$ cat config.mk
export PLATFORM = ihp-sg13g2
export DESIGN_NAME = ex_mem_pipe
export DESIGN_NICKNAME = d
export VERILOG_FILES = /design/src/rtl/ex_mem_pipe.sv
export SDC_FILE = /design/constraint.sdc
export NUM_CORES = 1
export LEC_CHECK = 0
export CORE_MARGIN = 20
export CORE_UTILIZATION = 35
export DETAILED_ROUTE_END_ITERATION = 8
export DONT_BUFFER_PORTS = 1
export PLACE_DENSITY = 0.56
export SLEW_MARGIN = 20
export SYNTH_ARGS = -nofsm -noshare
export SYNTH_HDL_FRONTEND = slang
export SYNTH_SLANG_ARGS = --single-unit
export TNS_END_PERCENT = 1
$ cat constraint.sdc
create_clock -name clk -period 1.1 [get_ports clk]
set_clock_uncertainty 0.1 [all_clocks]
set_input_delay 0.11 -clock clk [delete_from_list [all_inputs] [get_ports clk]]
set_output_delay 0.11 -clock clk [all_outputs]
set_load 0.02 [all_outputs]
$ cat src/rtl/ex_mem_pipe.sv
// ex_mem_pipe: EX/MEM pipeline register as a 2-entry skid buffer with forwarding and branch taps
module ex_mem_pipe #(
  parameter int WIDTH = 32,
  parameter int RW    = 5
) (
  input  logic             clk,
  input  logic             rst_n,
  input  logic             flush,
  input  logic             in_valid,
  output logic             in_ready,
  input  logic [WIDTH-1:0] in_z,
  input  logic             in_zero,
  input  logic [WIDTH-1:0] in_rd2,
  input  logic [RW-1:0]    in_dst,
  input  logic [3:0]       in_ctrl,
  output logic             out_valid,
  input  logic             out_ready,
  output logic [WIDTH-1:0] out_z,
  output logic             out_zero,
  output logic [WIDTH-1:0] out_rd2,
  output logic [RW-1:0]    out_dst,
  output logic [3:0]       out_ctrl,
  output logic             fwd_valid,
  output logic [RW-1:0]    fwd_dst,
  output logic [WIDTH-1:0] fwd_data,
  output logic             br_taken,
  output logic [1:0]       occupancy
);
  localparam int PW = 2*WIDTH + RW + 5;
  typedef enum logic [1:0] {EMPTY = 2'd0, ONE = 2'd1, FULL = 2'd2} state_t;
  state_t        state_q, state_d;
  logic [PW-1:0] head_q, skid_q, in_pl;
  logic          in_ready_q, in_fire, out_fire;
  assign in_pl     = {in_z, in_zero, in_rd2, in_dst, in_ctrl};
  assign {out_z, out_zero, out_rd2, out_dst, out_ctrl} = head_q;
  assign in_ready  = in_ready_q;
  assign out_valid = state_q != EMPTY;
  assign occupancy = state_q;
  assign in_fire   = in_valid & in_ready_q;
  assign out_fire  = out_valid & out_ready;
  assign fwd_valid = out_valid & out_ctrl[3] & ~out_ctrl[2] & (|out_dst);
  assign fwd_dst   = out_dst;
  assign fwd_data  = out_z;
  assign br_taken  = out_valid & out_ctrl[0] & out_zero;
  always_comb begin
    state_d = flush             ? EMPTY :
              state_q == EMPTY  ? (in_fire ? ONE : EMPTY) :
              state_q == ONE    ? ((in_fire & ~out_fire) ? FULL : (~in_fire & out_fire) ? EMPTY : ONE) :
                                  (out_fire ? ONE : FULL);
  end
  // Payload is only written on moves; pops and flushes just retire the valid state.
  always_ff @(posedge clk) begin
    if (!rst_n) begin
      state_q    <= EMPTY;
      head_q     <= '0;
      skid_q     <= '0;
      in_ready_q <= 1'b0;
    end else begin
      state_q    <= state_d;
      in_ready_q <= state_d != FULL;
      if (!flush) begin
        if (in_fire && (state_q == EMPTY || out_fire)) head_q <= in_pl;
        else if (state_q == FULL && out_fire) head_q <= skid_q;
        if (in_fire && !out_fire && state_q == ONE) skid_q <= in_pl;
      end
    end
  end
endmodule

$ cat ihp-sg13g2_excerpts/config.mk
# From ihp-sg13g2/config.mk (excerpt)
# The design's config.mk overrides what is set with ?=.
export DONT_USE_CELLS += \
sg13g2_lgcp_1 \
sg13g2_sighold \
sg13g2_slgcp_1 \
sg13g2_dfrbp_2
export MIN_ROUTING_LAYER    ?= Metal2
export MAX_ROUTING_LAYER    ?= Metal5
$ cat ihp-sg13g2_excerpts/tech.lef
# From ihp-sg13g2/lef/sg13g2_tech.lef (excerpt)
LAYER Metal2
  TYPE ROUTING ;
  DIRECTION VERTICAL ;
  PITCH 0.48 ;
  WIDTH 0.20 ;
END Metal2
LAYER Metal3
  TYPE ROUTING ;
  DIRECTION HORIZONTAL ;
  PITCH 0.42 ;
  WIDTH 0.20 ;
END Metal3
LAYER Metal4
  TYPE ROUTING ;
  DIRECTION VERTICAL ;
  PITCH 0.48 ;
  WIDTH 0.20 ;
END Metal4
LAYER Metal5
  TYPE ROUTING ;
  DIRECTION HORIZONTAL ;
  PITCH 0.42 ;
  WIDTH 0.20 ;
END Metal5
# From ihp-sg13g2/lef/sg13g2_stdcell.lef (excerpt)
SITE CoreSite
  CLASS CORE ;
  SIZE 0.48 BY 3.78 ;
END CoreSite
$ cat ihp-sg13g2_excerpts/setRC.tcl
# From ihp-sg13g2/setRC.tcl (excerpt)
# Resistance in kohm and capacitance in pF, per um of wire. Final timing uses extracted values instead.
set_layer_rc -layer Metal2 -resistance 2.53519E-03 -capacitance 1.69121E-04
set_layer_rc -layer Metal3 -resistance 1.54329E-03 -capacitance 1.82832E-04
set_layer_rc -layer Metal4 -resistance 6.31424E-04 -capacitance 1.66454E-04
set_layer_rc -layer Metal5 -resistance 6.84051E-04 -capacitance 8.57431E-05
set_wire_rc -signal -resistance 2.07259E-03 -capacitance 1.73072E-04
set_wire_rc -clock -resistance 2.48603E-03 -capacitance 1.44812E-04
$ cat ihp-sg13g2_excerpts/cells.lib
/* Excerpt of the cell library that the flow read, with its values unchanged. It holds, for a
   selection of cell families, the type with the most total area after synthesis of run 1. Some
   cells of the worst setup path after synthesis of run 1 are included. Delay tables are given for
   some arcs of that path, cut to the rows and columns near its slews and loads. Of an arc's
   conditions, only those that set its delay on the path are kept. Further tables are examples, with
   their first few index points only. Everything else is left out. */
/* ihp-sg13g2/lib/sg13g2_stdcell_typ_1p20V_25C.lib */
library (sg13g2_stdcell_typ_1p20V_25C) {
  delay_model : table_lookup;
  capacitive_load_unit (1,pf);
  leakage_power_unit : "1pW";
  time_unit : "1ns";
  voltage_unit : "1V";
  nom_temperature : 25;
  nom_voltage : 1.2;
  operating_conditions (sg13g2_stdcell_typ_1p20V_25C) {
    process : 1;
    temperature : 25;
    voltage : 1.2;
  }
  power_lut_template (POWER_7x7ds1) {
    variable_1 : input_transition_time;
    variable_2 : total_output_net_capacitance;
  }
  lu_table_template (TIMING_DELAY_7x7ds1) {
    variable_1 : input_net_transition;
    variable_2 : total_output_net_capacitance;
  }
  power_lut_template (passive_POWER_7x1ds1) {
    variable_1 : input_transition_time;
  }
  cell (sg13g2_a21oi_2) {
    area : 14.5152;
    cell_leakage_power : 228.946;
    pin (Y) {
      direction : "output";
      function : "!((A1*A2)+B1)";
      timing () {
        related_pin : "B1";
        timing_sense : negative_unate;
        timing_type : combinational;
        when : "(A1 * !A2)";
        cell_rise (TIMING_DELAY_7x7ds1) {
          index_1 ("0.0186, 0.0966");
          index_2 ("0.001, 0.0468");
          values ( \
            "0.0401992, 0.177198", \
            "0.0660543, 0.212434" \
          );
        }
      }
      internal_power () {
        related_pin : "B1";
        rise_power (POWER_7x7ds1) {
          index_1 ("0.0186, 0.0966");
          index_2 ("0.001, 0.0468");
          values ( \
            "0.00431505, 0.00530775", \
            "0.00430171, 0.00487837" \
          );
        }
      }
    }
    pin (A1) {
      direction : "input";
      capacitance : 0.00581304;
    }
    pin (A2) {
      direction : "input";
      capacitance : 0.00608028;
    }
    pin (B1) {
      direction : "input";
      capacitance : 0.00564011;
    }
  }
  cell (sg13g2_and2_2) {
    area : 10.8864;
    pin (X) {
      direction : "output";
      function : "(A*B)";
      timing () {
        related_pin : "B";
        timing_sense : positive_unate;
        timing_type : combinational;
        cell_rise (TIMING_DELAY_7x7ds1) {
          index_1 ("0.0966, 0.174, 0.3294");
          index_2 ("0.001, 0.0468");
          values ( \
            "0.119986, 0.198528", \
            "0.144608, 0.224905", \
            "0.181627, 0.265615" \
          );
        }
      }
    }
    pin (A) {
      direction : "input";
      capacitance : 0.00253864;
    }
    pin (B) {
      direction : "input";
      capacitance : 0.00255322;
    }
  }
  cell (sg13g2_buf_8) {
    area : 23.5872;
    pin (X) {
      direction : "output";
      function : "A";
      timing () {
        related_pin : "A";
        timing_sense : positive_unate;
        timing_type : combinational;
        cell_fall (TIMING_DELAY_7x7ds1) {
          index_1 ("0.0186, 0.0966, 0.174");
          index_2 ("0.001, 0.1872, 0.312");
          values ( \
            "0.0630408, 0.128584, 0.164302", \
            "0.100198, 0.166951, 0.202729", \
            "0.124937, 0.193854, 0.229647" \
          );
        }
      }
    }
    pin (A) {
      direction : "input";
      capacitance : 0.00856578;
    }
  }
  cell (sg13g2_dfrbpq_1) {
    area : 48.9888;
    cell_leakage_power : 510.516;
    pin (Q) {
      direction : "output";
      function : "IQ";
      timing () {
        related_pin : "CLK";
        timing_sense : non_unate;
        timing_type : rising_edge;
        cell_rise (TIMING_DELAY_7x7ds1) {
          index_1 ("0.0186, 0.0966");
          index_2 ("0.0234, 0.039");
          values ( \
            "0.221556, 0.264872", \
            "0.259702, 0.303134" \
          );
        }
      }
    }
    pin (CLK) {
      direction : "input";
      capacitance : 0.00276968;
      internal_power () {
        rise_power (passive_POWER_7x1ds1) {
          index_1 ("0.0186, 0.0966, 0.174");
          values ( \
            "0.0110468, 0.0106605, 0.0106869" \
          );
        }
      }
    }
    pin (D) {
      direction : "input";
      capacitance : 0.00141962;
    }
    pin (RESET_B) {
      direction : "input";
      capacitance : 0.00508666;
    }
    ff (IQ,IQN) {
      clear : "RESET_B'";
      clocked_on : "CLK";
      next_state : "D";
    }
  }
  cell (sg13g2_mux2_1) {
    area : 18.144;
    cell_leakage_power : 246.339;
    pin (X) {
      direction : "output";
      function : "(!S*A0)+(S*A1)";
    }
    pin (A0) {
      direction : "input";
      capacitance : 0.00278055;
    }
    pin (A1) {
      direction : "input";
      capacitance : 0.00288461;
    }
    pin (S) {
      direction : "input";
      capacitance : 0.00505031;
    }
  }
  cell (sg13g2_o21ai_1) {
    area : 9.072;
    cell_leakage_power : 126.64;
    pin (Y) {
      direction : "output";
      function : "!((A1+A2)*B1)";
      timing () {
        related_pin : "A1";
        timing_sense : negative_unate;
        timing_type : combinational;
        cell_fall (TIMING_DELAY_7x7ds1) {
          index_1 ("0.0186, 0.0966");
          index_2 ("0.001, 0.0234");
          values ( \
            "0.0463427, 0.141384", \
            "0.0732122, 0.176555" \
          );
        }
      }
    }
    pin (A1) {
      direction : "input";
      capacitance : 0.00337155;
    }
    pin (A2) {
      direction : "input";
      capacitance : 0.0033406;
    }
    pin (B1) {
      direction : "input";
      capacitance : 0.00320963;
    }
  }
}
## After elaboration in Yosys (flattened, before gate mapping)

Index checks and enable logic that the tools add are counted.

- Register bits after elaboration: 151
- Output and inout port bits: 117

- Equal/unequal tests: 3
- Muxes and demuxes: 9
- Bitwise gates (word level): 13
- Reductions and logical operators: 12

Operators by type and width:

| cell | count |
|---|---|
| two-way mux 74 bit | 2 |
| two-way mux 2 bit | 5 |
| bitwise AND 1 bit | 9 |
| OR reduction 5 bit | 1 |
| logical AND 1 bit | 4 |
| NOT 1 bit | 4 |
| AND reduction 2 bit | 2 |
| nonzero test 2 bit | 2 |
| == test 2 x 1 -> 1 bit, second input constant | 1 |
| == test 2 bit, second input constant | 1 |
| zero test 2 bit | 1 |
| two-way mux 1 bit | 2 |
| != test 2 bit, second input constant | 1 |
| zero test 1 bit | 1 |
| logical OR 1 bit | 1 |

## Depth between registers and ports, before layout

Gate-level depths: netlist of run 1.

- Word-level depth: 9
- Gate-level depth with buffers: 9
- Mapped depth without buffers: 6

## Least setup slack after synthesis of run 1

No wires, ideal clock.

- Path type: reg-to-reg
- Start point: reg in_ready_q, in the netlist in_ready
- End point: reg head_q[51]
- Data arrival time: 1.031 ns
- Required time: 0.877 ns
- Setup slack: -0.154 ns
- Stages on the path, launching flop included: 10
- Path buffers: 4
- Period minus slack after synthesis: 1.254 ns
- Cells stage by stage: dfrbpq_1 > and2_2 > buf_8 > o21ai_1 > a21o_2 > buf_8 > buf_16 > buf_16 > a21oi_2 > a21oi_2

- Longest elaborated chain between the ends: 4

Ends and longest elaborated chain:

| item | line | text |
|---|---|---|
| start: declaration | 33 | `logic in_ready_q, in_fire, out_fire;` |
| start signal: assignment | 57 | `in_ready_q <= 1'b0;` |
| start signal: assignment | 60 | `in_ready_q <= state_d != FULL;` |
| bitwise AND 1 bit * | 39 | `assign in_fire = in_valid & in_ready_q;` |
| logical AND 1 bit * | 62 | `if (in_fire && (state_q == EMPTY \|\| out_fire)) head_q <= in_pl;` |
| nonzero test 2 bit (no source line) | - |  |
| AND reduction 2 bit (no source line) | - |  |
| end signal: assignment | 62 |  |
| end signal: assignment | 63 | `else if (state_q == FULL && out_fire) head_q <= skid_q;` |
| end: declaration | 32 | `logic [PW-1:0] head_q, skid_q, in_pl;` |

Every way passes the cells marked *; elsewhere a longest branch is shown, timed or not.
A chain may end at the register's enable or synchronous reset.

## Worst setup path after layout of run 1

- Start point: reg state_q[1], in the netlist occupancy[1]
- End point: reg head_q[31]

- Longest elaborated chain between the ends: 6

Ends and longest elaborated chain:

| item | line | text |
|---|---|---|
| start: declaration | 31 | `state_t state_q, state_d;` |
| start signal: assignment | 59 | `state_q <= state_d;` |
| nonzero test 2 bit | 37 | `assign out_valid = state_q != EMPTY;` |
| bitwise AND 1 bit | 40 | `assign out_fire = out_valid & out_ready;` |
| logical OR 1 bit | 62 |  |
| logical AND 1 bit | 62 |  |
| nonzero test 2 bit (no source line) | - |  |
| AND reduction 2 bit (no source line) | - |  |

Parallel ways exist; a longest one is shown, timed or not.

## Cells and area after synthesis of run 1, for the excerpt's cell types

Instances and area:

| library cell | count | total area (µm²) |
|---|---|---|
| dfrbpq_1 | 151 | 7397.3 |
| a21oi_2 | 122 | 1770.9 |
| mux2_1 | 75 | 1360.8 |
| o21ai_1 | 78 | 707.6 |
| buf_8 | 11 | 259.5 |
| and2_2 | 1 | 10.9 |
| other types (18) | 284 | 2669.0 |
| total | 722 | 14175.9 |

## Cell delays on the worst setup path before layout of run 1

No wires, ideal clock.

- Path type: reg-to-reg
- Launch clock arrival: 0.0000 ns

Arc by arc:

| library cell | pins | edges | input slew (ns) | fanout | output load (pF) | cell delay (ns) |
|---|---|---|---|---|---|---|
| dfrbpq_1 | CLK to Q | rise to rise | 0.0000 | 3 | 0.0257 | 0.2189 |
| and2_2 | B to X | rise to rise | 0.1124 | 1 | 0.0087 | 0.1383 |
| buf_8 | A to X | rise to rise | 0.0385 | 6 | 0.0196 | 0.0728 |
| o21ai_1 | A1 to Y | rise to fall | 0.0242 | 2 | 0.0088 | 0.0818 |
| a21o_2 | A2 to X | fall to fall | 0.0711 | 1 | 0.0084 | 0.1598 |
| buf_8 | A to X | fall to fall | 0.0390 | 2 | 0.0203 | 0.0796 |
| buf_16 | A to X | fall to fall | 0.0239 | 10 | 0.1118 | 0.0854 |
| buf_16 | A to X | fall to fall | 0.0368 | 10 | 0.0550 | 0.0814 |
| a21oi_2 | B1 to Y | fall to rise | 0.0268 | 1 | 0.0062 | 0.0585 |
| a21oi_2 | A2 to Y | rise to fall | 0.0548 | 1 | 0.0014 | 0.0546 |

- Data arrival time: 1.0311 ns
- Required time: 0.8770 ns
- Setup slack: -0.1541 ns

==> flow_metrics.env, run 1 <==
export IMPL_status="complete, but fails checks"
export IMPL_failed_checks="hold timing, fanout limit, setup timing"
export IMPL_ant_nets=0
export IMPL_r2r_setup_slack_ps=-170
export IMPL_worst_pin_slew_ps=234
export IMPL_dpl_instance_area_um2=15500
export IMPL_cts_sink_count=151
export IMPL_std_cell_rows=52
export IMPL_antenna_found_initial=0
export IMPL_htree_num_levels=5
export IMPL_drv_slew=0
export IMPL_final_cell_mix="tiehi (151), dfrbpq_1 (148), a21oi_2 (123)"
export IMPL_r2r_cells=8
export IMPL_period_minus_slack_ps=1270
export IMPL_grt_overflow_total=0
export IMPL_syn_avg_cell_area_um2=19.6
export IMPL_tap_cells=0
export IMPL_rsz0062_at_grt="yes"
export IMPL_die_y_um=241
export IMPL_grt_first_pass_wirelength_um=43500
export IMPL_syn_area_um2=14200
export IMPL_setup_violations=148
export IMPL_critPathMaxFanout=8
export IMPL_portBuffers=0
export IMPL_worst_slack_ps=-166
export IMPL_slowest_delay_ps=190
export IMPL_clock_latency_ps=370
export IMPL_die_w_um=241
export IMPL_power_frac_seq=0.519
export IMPL_crit_required_ps=1240
export IMPL_crit_buf_inv=3
export IMPL_dp_cells=883
export IMPL_drt_pre_antenna_iters=4
export IMPL_p_sw_mw=2.66
export IMPL_final_common_cell="tiehi"
export IMPL_end_kind="register"
export IMPL_power_static_leakage_nw=1450
export IMPL_io_pins=196
export IMPL_drive_gt1_frac=0.262
export IMPL_p_per_area_nw_per_um2=810
export IMPL_dieArea_um2=58200
export IMPL_worstHoldEndpoint="skid_q[69]"
export IMPL_post_route_period_util=1.15
export IMPL_final_util=0.475
export IMPL_min_from="rst_n"
export IMPL_initial_utilization=0.359
export IMPL_critPathLaunch="occupancy[1]"
export IMPL_vdd_drop_max_uv=57100
export IMPL_crit_type="register to register"
export IMPL_final_cells=1027
export IMPL_cpMaxStageDelayCell="dfrbpq_2"
export IMPL_dr_max_layer_used="Metal4"
export IMPL_p_sw_frac=0.176
export IMPL_yosysUniqueCellTypes=24
export IMPL_drc_errors=0
export IMPL_grt_max_degree=152
export IMPL_fanout_violations=1
export IMPL_dp_slack_ps=-439
export IMPL_ys_seq_area_frac=0.522
export IMPL_final_area_um2=18700
export IMPL_path_delay_family="compound AO/OA/AOI/OAI gates"
export IMPL_cts_hold_buffers_added=78
export IMPL_start_kind="register"
export IMPL_arrival_ps=1410
export IMPL_crit_chain="nor2b_2 > o21ai_1 > a21oi_2 > buf_8 > buf_16 > buf_8 > o21ai_1 > a21oi_2"
export IMPL_hold_depth=1
export IMPL_synth_cells=722
export IMPL_coreArea_um2=39400
export IMPL_wl_metal4_um=229
export IMPL_vias_per_cell=5.38
export IMPL_reg2reg_to="head_q[31]"
export IMPL_synth_warnings=1
export IMPL_diodes=0
export IMPL_gp_congestion=0.517
export IMPL_fin_nets=1099
export IMPL_hold_viol_final=150
export IMPL_reg2reg_from="occupancy[1]"
export IMPL_whs_ps=-251
export IMPL_cts_made_buffers=49
export IMPL_cts_tree="done"
export IMPL_drt_iter0_markers=192
export IMPL_slew_headroom=0.907
export IMPL_p_clk_frac=0.414
export IMPL_clockBufferDepth=3
export IMPL_internal_power_mw=12.5
export IMPL_drv_cap=0
export IMPL_combPwrFrac=0.066
export IMPL_clockRootBuffer="buf_8"
export IMPL_syn_to_final_growth_pct=32.1
export IMPL_wl_per_cell_um=27.8
export IMPL_metal2_length_um=15000
export IMPL_clk_pin_slew_worst_paths_ps=30
export IMPL_first_global_vias=5925
export IMPL_fill_cells=2246
export IMPL_dp_hpwl_um=20600
export IMPL_wl_metal3_um=13300
export IMPL_wl_um=28500
export IMPL_grt_use_total=0.0651
export IMPL_synth_seq_cells=151
export IMPL_vias=5526
export IMPL_fmax_ghz=0.790
export IMPL_hp_class="input port to register"
metal layers:
| metal | up-vias | GRT usage |
|---|---|---|
| Metal1 | 3007 | - |
| Metal2 | 2483 | 0.157 |
| Metal3 | 36 | 0.108 |
| Metal4 | 0 | 0.000299 |
| Metal5 | - | 0 |
worst max path at each step:
stage / to / slack (ps) / cells past startpoint
detailed placement: head_q[73] / -440 / 8
global placement: head_q[28] / -140 / 7
global route: head_q[31] / -220 / 8
floorplan: head_q[51] / -90 / 9
finish: head_q[31] / -170 / 8
CTS: fwd_valid / -180 / 4
cells by family (layout without fill, tap and decap cells):
| group | count (synthesis) | after routing | share of synthesized area |
|---|---|---|---|
| AO/OA/AOI/OAI | 229 | 229 | 0.194 |
| AND/OR/NAND/NOR | 166 | 166 | 0.0971 |
| flip-flops | 151 | 151 | 0.522 |
| buffers and inverters | 100 | 255 | 0.0907 |
| multiplexers | 75 | 75 | 0.0960 |
| other | 1 | 151 | 0.000512 |
stage by stage:
stage	setup TNS, ps	power, mW
6_report	-15580	15.2
5_1_grt	-25070	15.7
4_1_cts	-18440	15.3
3_5_place_dp	-25370	8.68
3_3_place_gp	-13220	8.67
2_1_floorplan	-10000	8.50
what timing repair did:
| item | 4_1_cts | 5_1_grt |
|---|---|---|
| resized for setup | 27 | 14 |
| hold endpoints to repair | 151 | 126 |
| pin swaps | 5 | 7 |
| setup buffers | 5 | 3 |
| setup endpoints to repair | 150 | 151 |
flip-flops by register name, summed over array words and instances, names as in the netlist:
| register | flops |
|---|---|
| occupancy | 2 |
| head_q | 74 |
| skid_q | 74 |
| in_ready | 1 |
power groups by stage:
stage	logic [mW]	registers [mW]	clock network, mW
after floorplan	0.620	7.88	0
after global placement	0.720	7.95	0
after detailed placement	0.724	7.95	0
after CTS	0.982	7.89	6.41
after global routing	1.10	7.90	6.67
final	1.00	7.88	6.29
synth_stat cells:
cell type  count  area share
dfrbpq_1     151        0.52
a21oi_2      122        0.12
o21ai_1       78       0.050
and2_1        75       0.048
mux2_1        75       0.096
nand2_1       75       0.038
buf_1         55       0.028
a21oi_1       28       0.018
buf_4         14       0.014
buf_8         11       0.018
buf_2         10      0.0064
buf_16         7       0.022
inv_1          3      0.0012
nor2b_1        3      0.0019
nand2b_1       2      0.0013
nand3_1        2      0.0013
nor2_1         2      0.0010
nor3_1         2      0.0013
nor4_1         2      0.0015
a21o_2         1      0.0010
and2_2         1     0.00077
and3_1         1     0.00090
nor2_2         1     0.00077
tiehi          1     0.00051
layout make-up:
class | instances | area [um^2] | share of cell area
Multi-Input combinational cell | 470 | 5520 | 0.295
Timing Repair Buffer | 194 | 3140 | 0.167
Clock buffer | 49 | 1500 | 0.0803
Clock inverter | 9 | 49.0 | 0.00262
Sequential cell | 151 | 7400 | 0.395
Tie cell | 151 | 1100 | 0.0585
Inverter | 3 | 18.1 | 0.000969
Power figures use the tool's default switching activity.
==> run 2, diff against run 1 <==
--- a/config.mk
+++ b/config.mk
@@ -10,6 +10,7 @@
 export DETAILED_ROUTE_END_ITERATION = 8
 export DONT_BUFFER_PORTS = 1
 export PLACE_DENSITY = 0.56
+export SETUP_SLACK_MARGIN = 0.15
 export SLEW_MARGIN = 20
 export SYNTH_ARGS = -nofsm -noshare
 export SYNTH_HDL_FRONTEND = slang
==> run 2 against run 1 <==
The flow still finishes with violations (hold timing, fanout limit, setup timing). Power is essentially flat. Clock power about the same. Die area did not move. Sequential power is essentially flat. Cell count down 0.29%. Flip-flop and latch count did not move. Final area barely moved. Via count is 0.11% higher. Hold slack better by 11 ps. Worst setup slack improved by 4.8 ps. Non-clock buffer count fell by 3. Combinational power hardly changed. Largest cell class unchanged.
==> flow_metrics.env, run 2 (synthesized netlist as in run 1, its figures left out) <==
export IMPL_drv_slew=0
export IMPL_failed_checks="hold timing, fanout limit, setup timing"
export IMPL_crit_type="register to register"
export IMPL_wl_per_cell_um=27.8
export IMPL_drt_iter0_markers=200
export IMPL_arrival_ps=1400
export IMPL_cts_made_buffers=49
export IMPL_whs_ps=-240
export IMPL_power_static_leakage_nw=1450
export IMPL_clock_latency_ps=370
export IMPL_drc_errors=0
export IMPL_drive_gt1_frac=0.271
export IMPL_status="complete, but fails checks"
export IMPL_vias=5532
export IMPL_dieArea_um2=58200
export IMPL_path_delay_family="compound AO/OA/AOI/OAI gates"
export IMPL_tap_cells=0
export IMPL_cts_tree="done"
export IMPL_worst_pin_slew_ps=217
export IMPL_vias_per_cell=5.40
export IMPL_first_global_vias=5907
export IMPL_crit_required_ps=1240
export IMPL_io_pins=196
export IMPL_drv_cap=0
export IMPL_end_kind="register"
export IMPL_final_util=0.475
export IMPL_start_kind="register"
export IMPL_crit_buf_inv=3
export IMPL_htree_num_levels=5
export IMPL_cpMaxStageDelayCell="dfrbpq_2"
export IMPL_slowest_delay_ps=180
export IMPL_power_mw=15.2
export IMPL_grt_use_total=0.0649
export IMPL_crit_chain="and2_2 > o21ai_1 > a21oi_2 > buf_2 > buf_8 > buf_8 > o21ai_1 > a21oi_2"
export IMPL_worst_slack_ps=-161
export IMPL_syn_to_final_growth_pct=32.2
export IMPL_fmax_ghz=0.793
export IMPL_die_y_um=241
export IMPL_gp_congestion=0.517
export IMPL_cts_sink_count=151
export IMPL_die_w_um=241
export IMPL_clockBufferDepth=3
export IMPL_critPathMaxFanout=8
export IMPL_setup_violations=148
export IMPL_post_route_period_util=1.15
export IMPL_drt_pre_antenna_iters=4
export IMPL_slew_headroom=0.914
export IMPL_hp_class="input port to register"
export IMPL_dp_hpwl_um=20600
export IMPL_grt_first_pass_wirelength_um=43400
export IMPL_diodes=0
export IMPL_clockRootBuffer="buf_8"
export IMPL_coreArea_um2=39400
export IMPL_fanout_violations=1
export IMPL_final_common_cell="tiehi"
export IMPL_portBuffers=0
export IMPL_std_cell_rows=52
export IMPL_antenna_found_initial=0
export IMPL_p_per_area_nw_per_um2=810
export IMPL_wl_um=28500
export IMPL_vdd_drop_max_uv=57100
export IMPL_ant_nets=0
export IMPL_rsz0062_at_grt="yes"
export IMPL_initial_utilization=0.359
export IMPL_final_cell_mix="tiehi (151), dfrbpq_1 (148), a21oi_2 (124)"
export IMPL_cts_hold_buffers_added=76
export IMPL_fin_nets=1096
export IMPL_hold_viol_final=151
export IMPL_period_minus_slack_ps=1260
export IMPL_clk_pin_slew_worst_paths_ps=30
export IMPL_grt_max_degree=152
export IMPL_grt_overflow_total=0
[run 2: changes by cell type in the layout (fill, tap and decap cells not counted), moves of 2 or more]
cell | previous run | this run
buf_8 | 73 | 79
buf_1 | 32 | 24
dlygate4sd3_1 | 78 | 76
buf_16 | 22 | 20
buf_4 | 13 | 16
[run 2: worst register-to-register path, stage by stage (launching register included)]
cell      delay [ps]
dfrbpq_2         180
and2_2           100
o21ai_1          160
a21oi_2          130
buf_2            110
buf_8             90
buf_8             80
o21ai_1          150
a21oi_2           50
[run 2: timing repair]
action	in CTS	in global routing
endpoints found under the hold margin	151	120
setup endpoints to repair	171	171
cloned	0	0
pin swaps	5	7
setup buffers	5	2
gates resized for setup	38	23
[run 2: final cells by class]
type | count | area [um^2]
clock inverters | 9 | 49.0
inverters | 3 | 18.1
fillers | 2249 | 20700
tie cells | 151 | 1100
repair buffers | 191 | 3140
flip-flops and latches | 151 | 7400
clock buffers | 49 | 1500
multi-input cells | 470 | 5540
[run 2: path summary, 6_finish.rpt]
kind,slack (ps),from,to,cells after the start
setup / recovery,-160,in_ready,head_q[7],8
hold / removal,-240,rst_n,skid_q[72],1
setup reg to reg,-160,in_ready,head_q[7],8
hold reg to reg,220,skid_q[59],head_q[59],2
[run 2: per-layer routing]
layer / global-route usage / wire length [um] / vias to the layer above
Metal1: - / - / 3004
Metal2: 0.156 / 15000 / 2502
Metal5: 0 / 0 / -
Metal3: 0.108 / 13300 / 26
Metal4: 0.000299 / 132 / 0
[run 2: through the flow]
| step | instance area [um^2] | worst slack, ps | hold WS [ps] | cells | TNS, ps |
|---|---|---|---|---|---|
| after floorplan | 15300 | -89.6 | 112 | 872 | -10000 |
| after global placement | 15500 | -139 | 117 | 881 | -13220 |
| after detailed placement | 15500 | -439 | 119 | 883 | -25370 |
| after CTS | 18600 | -180 | -203 | 1022 | -18440 |
| after global routing | 18700 | -237 | -187 | 1024 | -26680 |
| final | 18700 | -161 | -240 | 1024 | -16090 |
[run 2: where the power goes]
group / internal [mW] / switching (mW) / total [mW]
registers: 7.67 / 0.219 / 7.89
clock network: 4.33 / 1.95 / 6.29
logic: 0.518 / 0.490 / 1.01
==> run 3, diff against run 2 <==
--- a/config.mk
+++ b/config.mk
@@ -5,12 +5,13 @@
 export SDC_FILE = /design/constraint.sdc
 export NUM_CORES = 1
 export LEC_CHECK = 0
+export ABC_CLOCK_PERIOD_IN_PS = 1100
 export CORE_MARGIN = 20
 export CORE_UTILIZATION = 35
 export DETAILED_ROUTE_END_ITERATION = 8
 export DONT_BUFFER_PORTS = 1
 export PLACE_DENSITY = 0.56
-export SETUP_SLACK_MARGIN = 0.15
+export SETUP_SLACK_MARGIN = 0.5
 export SLEW_MARGIN = 20
 export SYNTH_ARGS = -nofsm -noshare
 export SYNTH_HDL_FRONTEND = slang
==> run 3 against run 2 <==
The flow still finishes with violations (hold timing, fanout limit, setup timing). Utilization grew 0.58 points. Flip-flop and latch count is the same. Die area is the same. Largest power group unchanged. Routed wire length grew 0.23%. First-iteration DRC count grew 7.0%.
==> flow_metrics.env, run 3 (synthesized netlist as in run 1, its figures left out) <==
export IMPL_clockRootBuffer="buf_8"
export IMPL_drt_pre_antenna_iters=4
export IMPL_fanout_violations=1
export IMPL_p_per_area_nw_per_um2=804
export IMPL_power_mw=15.3
export IMPL_setup_violations=148
export IMPL_fmax_ghz=0.799
export IMPL_htree_num_levels=5
export IMPL_crit_chain="nor2b_2 > o21ai_1 > a21oi_2 > buf_8 > buf_16 > buf_8 > o21ai_1 > a21oi_2"
export IMPL_grt_max_degree=152
export IMPL_dp_hpwl_um=20600
export IMPL_cts_hold_buffers_added=76
export IMPL_clock_latency_ps=370
export IMPL_grt_first_pass_wirelength_um=43400
export IMPL_worst_pin_slew_ps=187
export IMPL_period_minus_slack_ps=1250
export IMPL_cpMaxStageDelayCell="dfrbpq_2"
export IMPL_slew_headroom=0.925
export IMPL_end_kind="register"
export IMPL_portBuffers=0
export IMPL_ant_nets=0
export IMPL_io_pins=196
export IMPL_die_y_um=241
export IMPL_clockBufferDepth=3
export IMPL_grt_overflow_total=0
export IMPL_dp_slack_ps=-439
export IMPL_cts_sink_count=151
export IMPL_whs_ps=-252
export IMPL_drv_slew=0
export IMPL_rsz0062_at_grt="yes"
export IMPL_wl_per_cell_um=27.8
export IMPL_slowest_delay_ps=190
export IMPL_first_global_vias=5911
export IMPL_cts_made_buffers=49
export IMPL_vias_per_cell=5.38
export IMPL_fin_nets=1098
export IMPL_drive_gt1_frac=0.334
export IMPL_std_cell_rows=52
export IMPL_hold_viol_final=151
export IMPL_syn_to_final_growth_pct=33.9
export IMPL_grt_use_total=0.0649
export IMPL_cts_tree="done"
export IMPL_critPathMaxFanout=8
export IMPL_reg2reg_from="occupancy[1]"
export IMPL_wl_um=28500
export IMPL_critPathLaunch="occupancy[1]"
export IMPL_timing_setup_tns_ps=-14860
export IMPL_status="complete, but fails checks"
export IMPL_start_kind="register"
export IMPL_gp_congestion=0.517
export IMPL_dieArea_um2=58200
export IMPL_initial_utilization=0.359
export IMPL_power_static_leakage_nw=1440
export IMPL_final_common_cell="tiehi"
export IMPL_failed_checks="hold timing, fanout limit, setup timing"
export IMPL_drv_cap=0
export IMPL_hp_class="input port to register"
export IMPL_drt_iter0_markers=214
export IMPL_tap_cells=0
export IMPL_vias=5523
export IMPL_post_route_period_util=1.14
export IMPL_arrival_ps=1390
export IMPL_final_cell_mix="tiehi (151), a21oi_2 (125), dfrbpq_1 (88)"
export IMPL_coreArea_um2=39400
export IMPL_fill_cells=2224
export IMPL_vdd_drop_max_uv=56900
export IMPL_diodes=0
export IMPL_min_from="rst_n"
export IMPL_antenna_found_initial=0
export IMPL_path_delay_family="compound AO/OA/AOI/OAI gates"
export IMPL_die_w_um=241
export IMPL_clk_pin_slew_worst_paths_ps=30
export IMPL_drc_errors=0
export IMPL_crit_buf_inv=3
export IMPL_crit_required_ps=1240
export IMPL_crit_type="register to register"
export IMPL_worst_slack_ps=-151
run 3: changes by cell type in the layout (fill, tap and decap cells not counted), moves of 2 or more:
cell | previous run | this run
buf_16 | 20 | 23
buf_4 | 16 | 14
buf_1 | 24 | 22
dfrbpq_2 | 3 | 63
dfrbpq_1 | 148 | 88
buf_2 | 25 | 28
run 3: path summary, 6_finish.rpt:
check        slack [ps]          to  cells past startpoint
max                -150  head_q[31]                      8
min                -250  skid_q[69]                      1
max reg2reg        -150  head_q[31]                      8
min reg2reg         220  head_q[59]                      2
run 3: worst register-to-register path: cells and delay by family (launching register included):
kind,cells,stage delay (ps)
AO/OA/AOI/OAI,4,480
buffers and inverters,3,260
flip-flops,1,190
AND/OR/NAND/NOR,1,90
run 3: metal layers:
metal | vias to the layer above | track usage | wire, um
Metal1 | 3005 | - | -
Metal3 | 44 | 0.108 | 13300
Metal2 | 2474 | 0.156 | 14900
Metal4 | 0 | 0.000299 | 256
Metal5 | - | 0 | 0
run 3: area by class of cell:
| cell class | count | area, um^2 | share of cell area |
|---|---|---|---|
| clock buffers | 49 | 1500 | 0.0793 |
| clock inverters | 9 | 49.0 | 0.00258 |
| inverters | 3 | 18.1 | 0.000956 |
| multi-input cells | 470 | 5540 | 0.292 |
| flip-flops and latches | 151 | 7510 | 0.396 |
| tie cells | 151 | 1100 | 0.0577 |
| repair buffers | 193 | 3260 | 0.172 |
run 3: per-stage QoR:
step	util	instance area, um^2	instances	hold WS, ps
4_1_cts	0.472	18600	1024	-203
2_1_floorplan	-	15300	872	112
3_3_place_gp	0.393	15500	881	117
6_report	0.481	19000	1026	-252
3_5_place_dp	0.393	15500	883	119
5_1_grt	0.481	19000	1026	-213
run 3: repair_timing:
item	CTS	global route
pin swaps	6	6
gates resized for setup	34	97
gates cloned	0	0
endpoints found under the hold margin	151	128
setup buffers	7	2
setup endpoints to repair	268	268
run 3: report_power, final:
group | internal [mW] | switching (mW)
Combinational | 0.539 | 0.494
Sequential | 7.71 | 0.220
Clock | 4.33 | 1.96
Total | 12.6 | 2.67
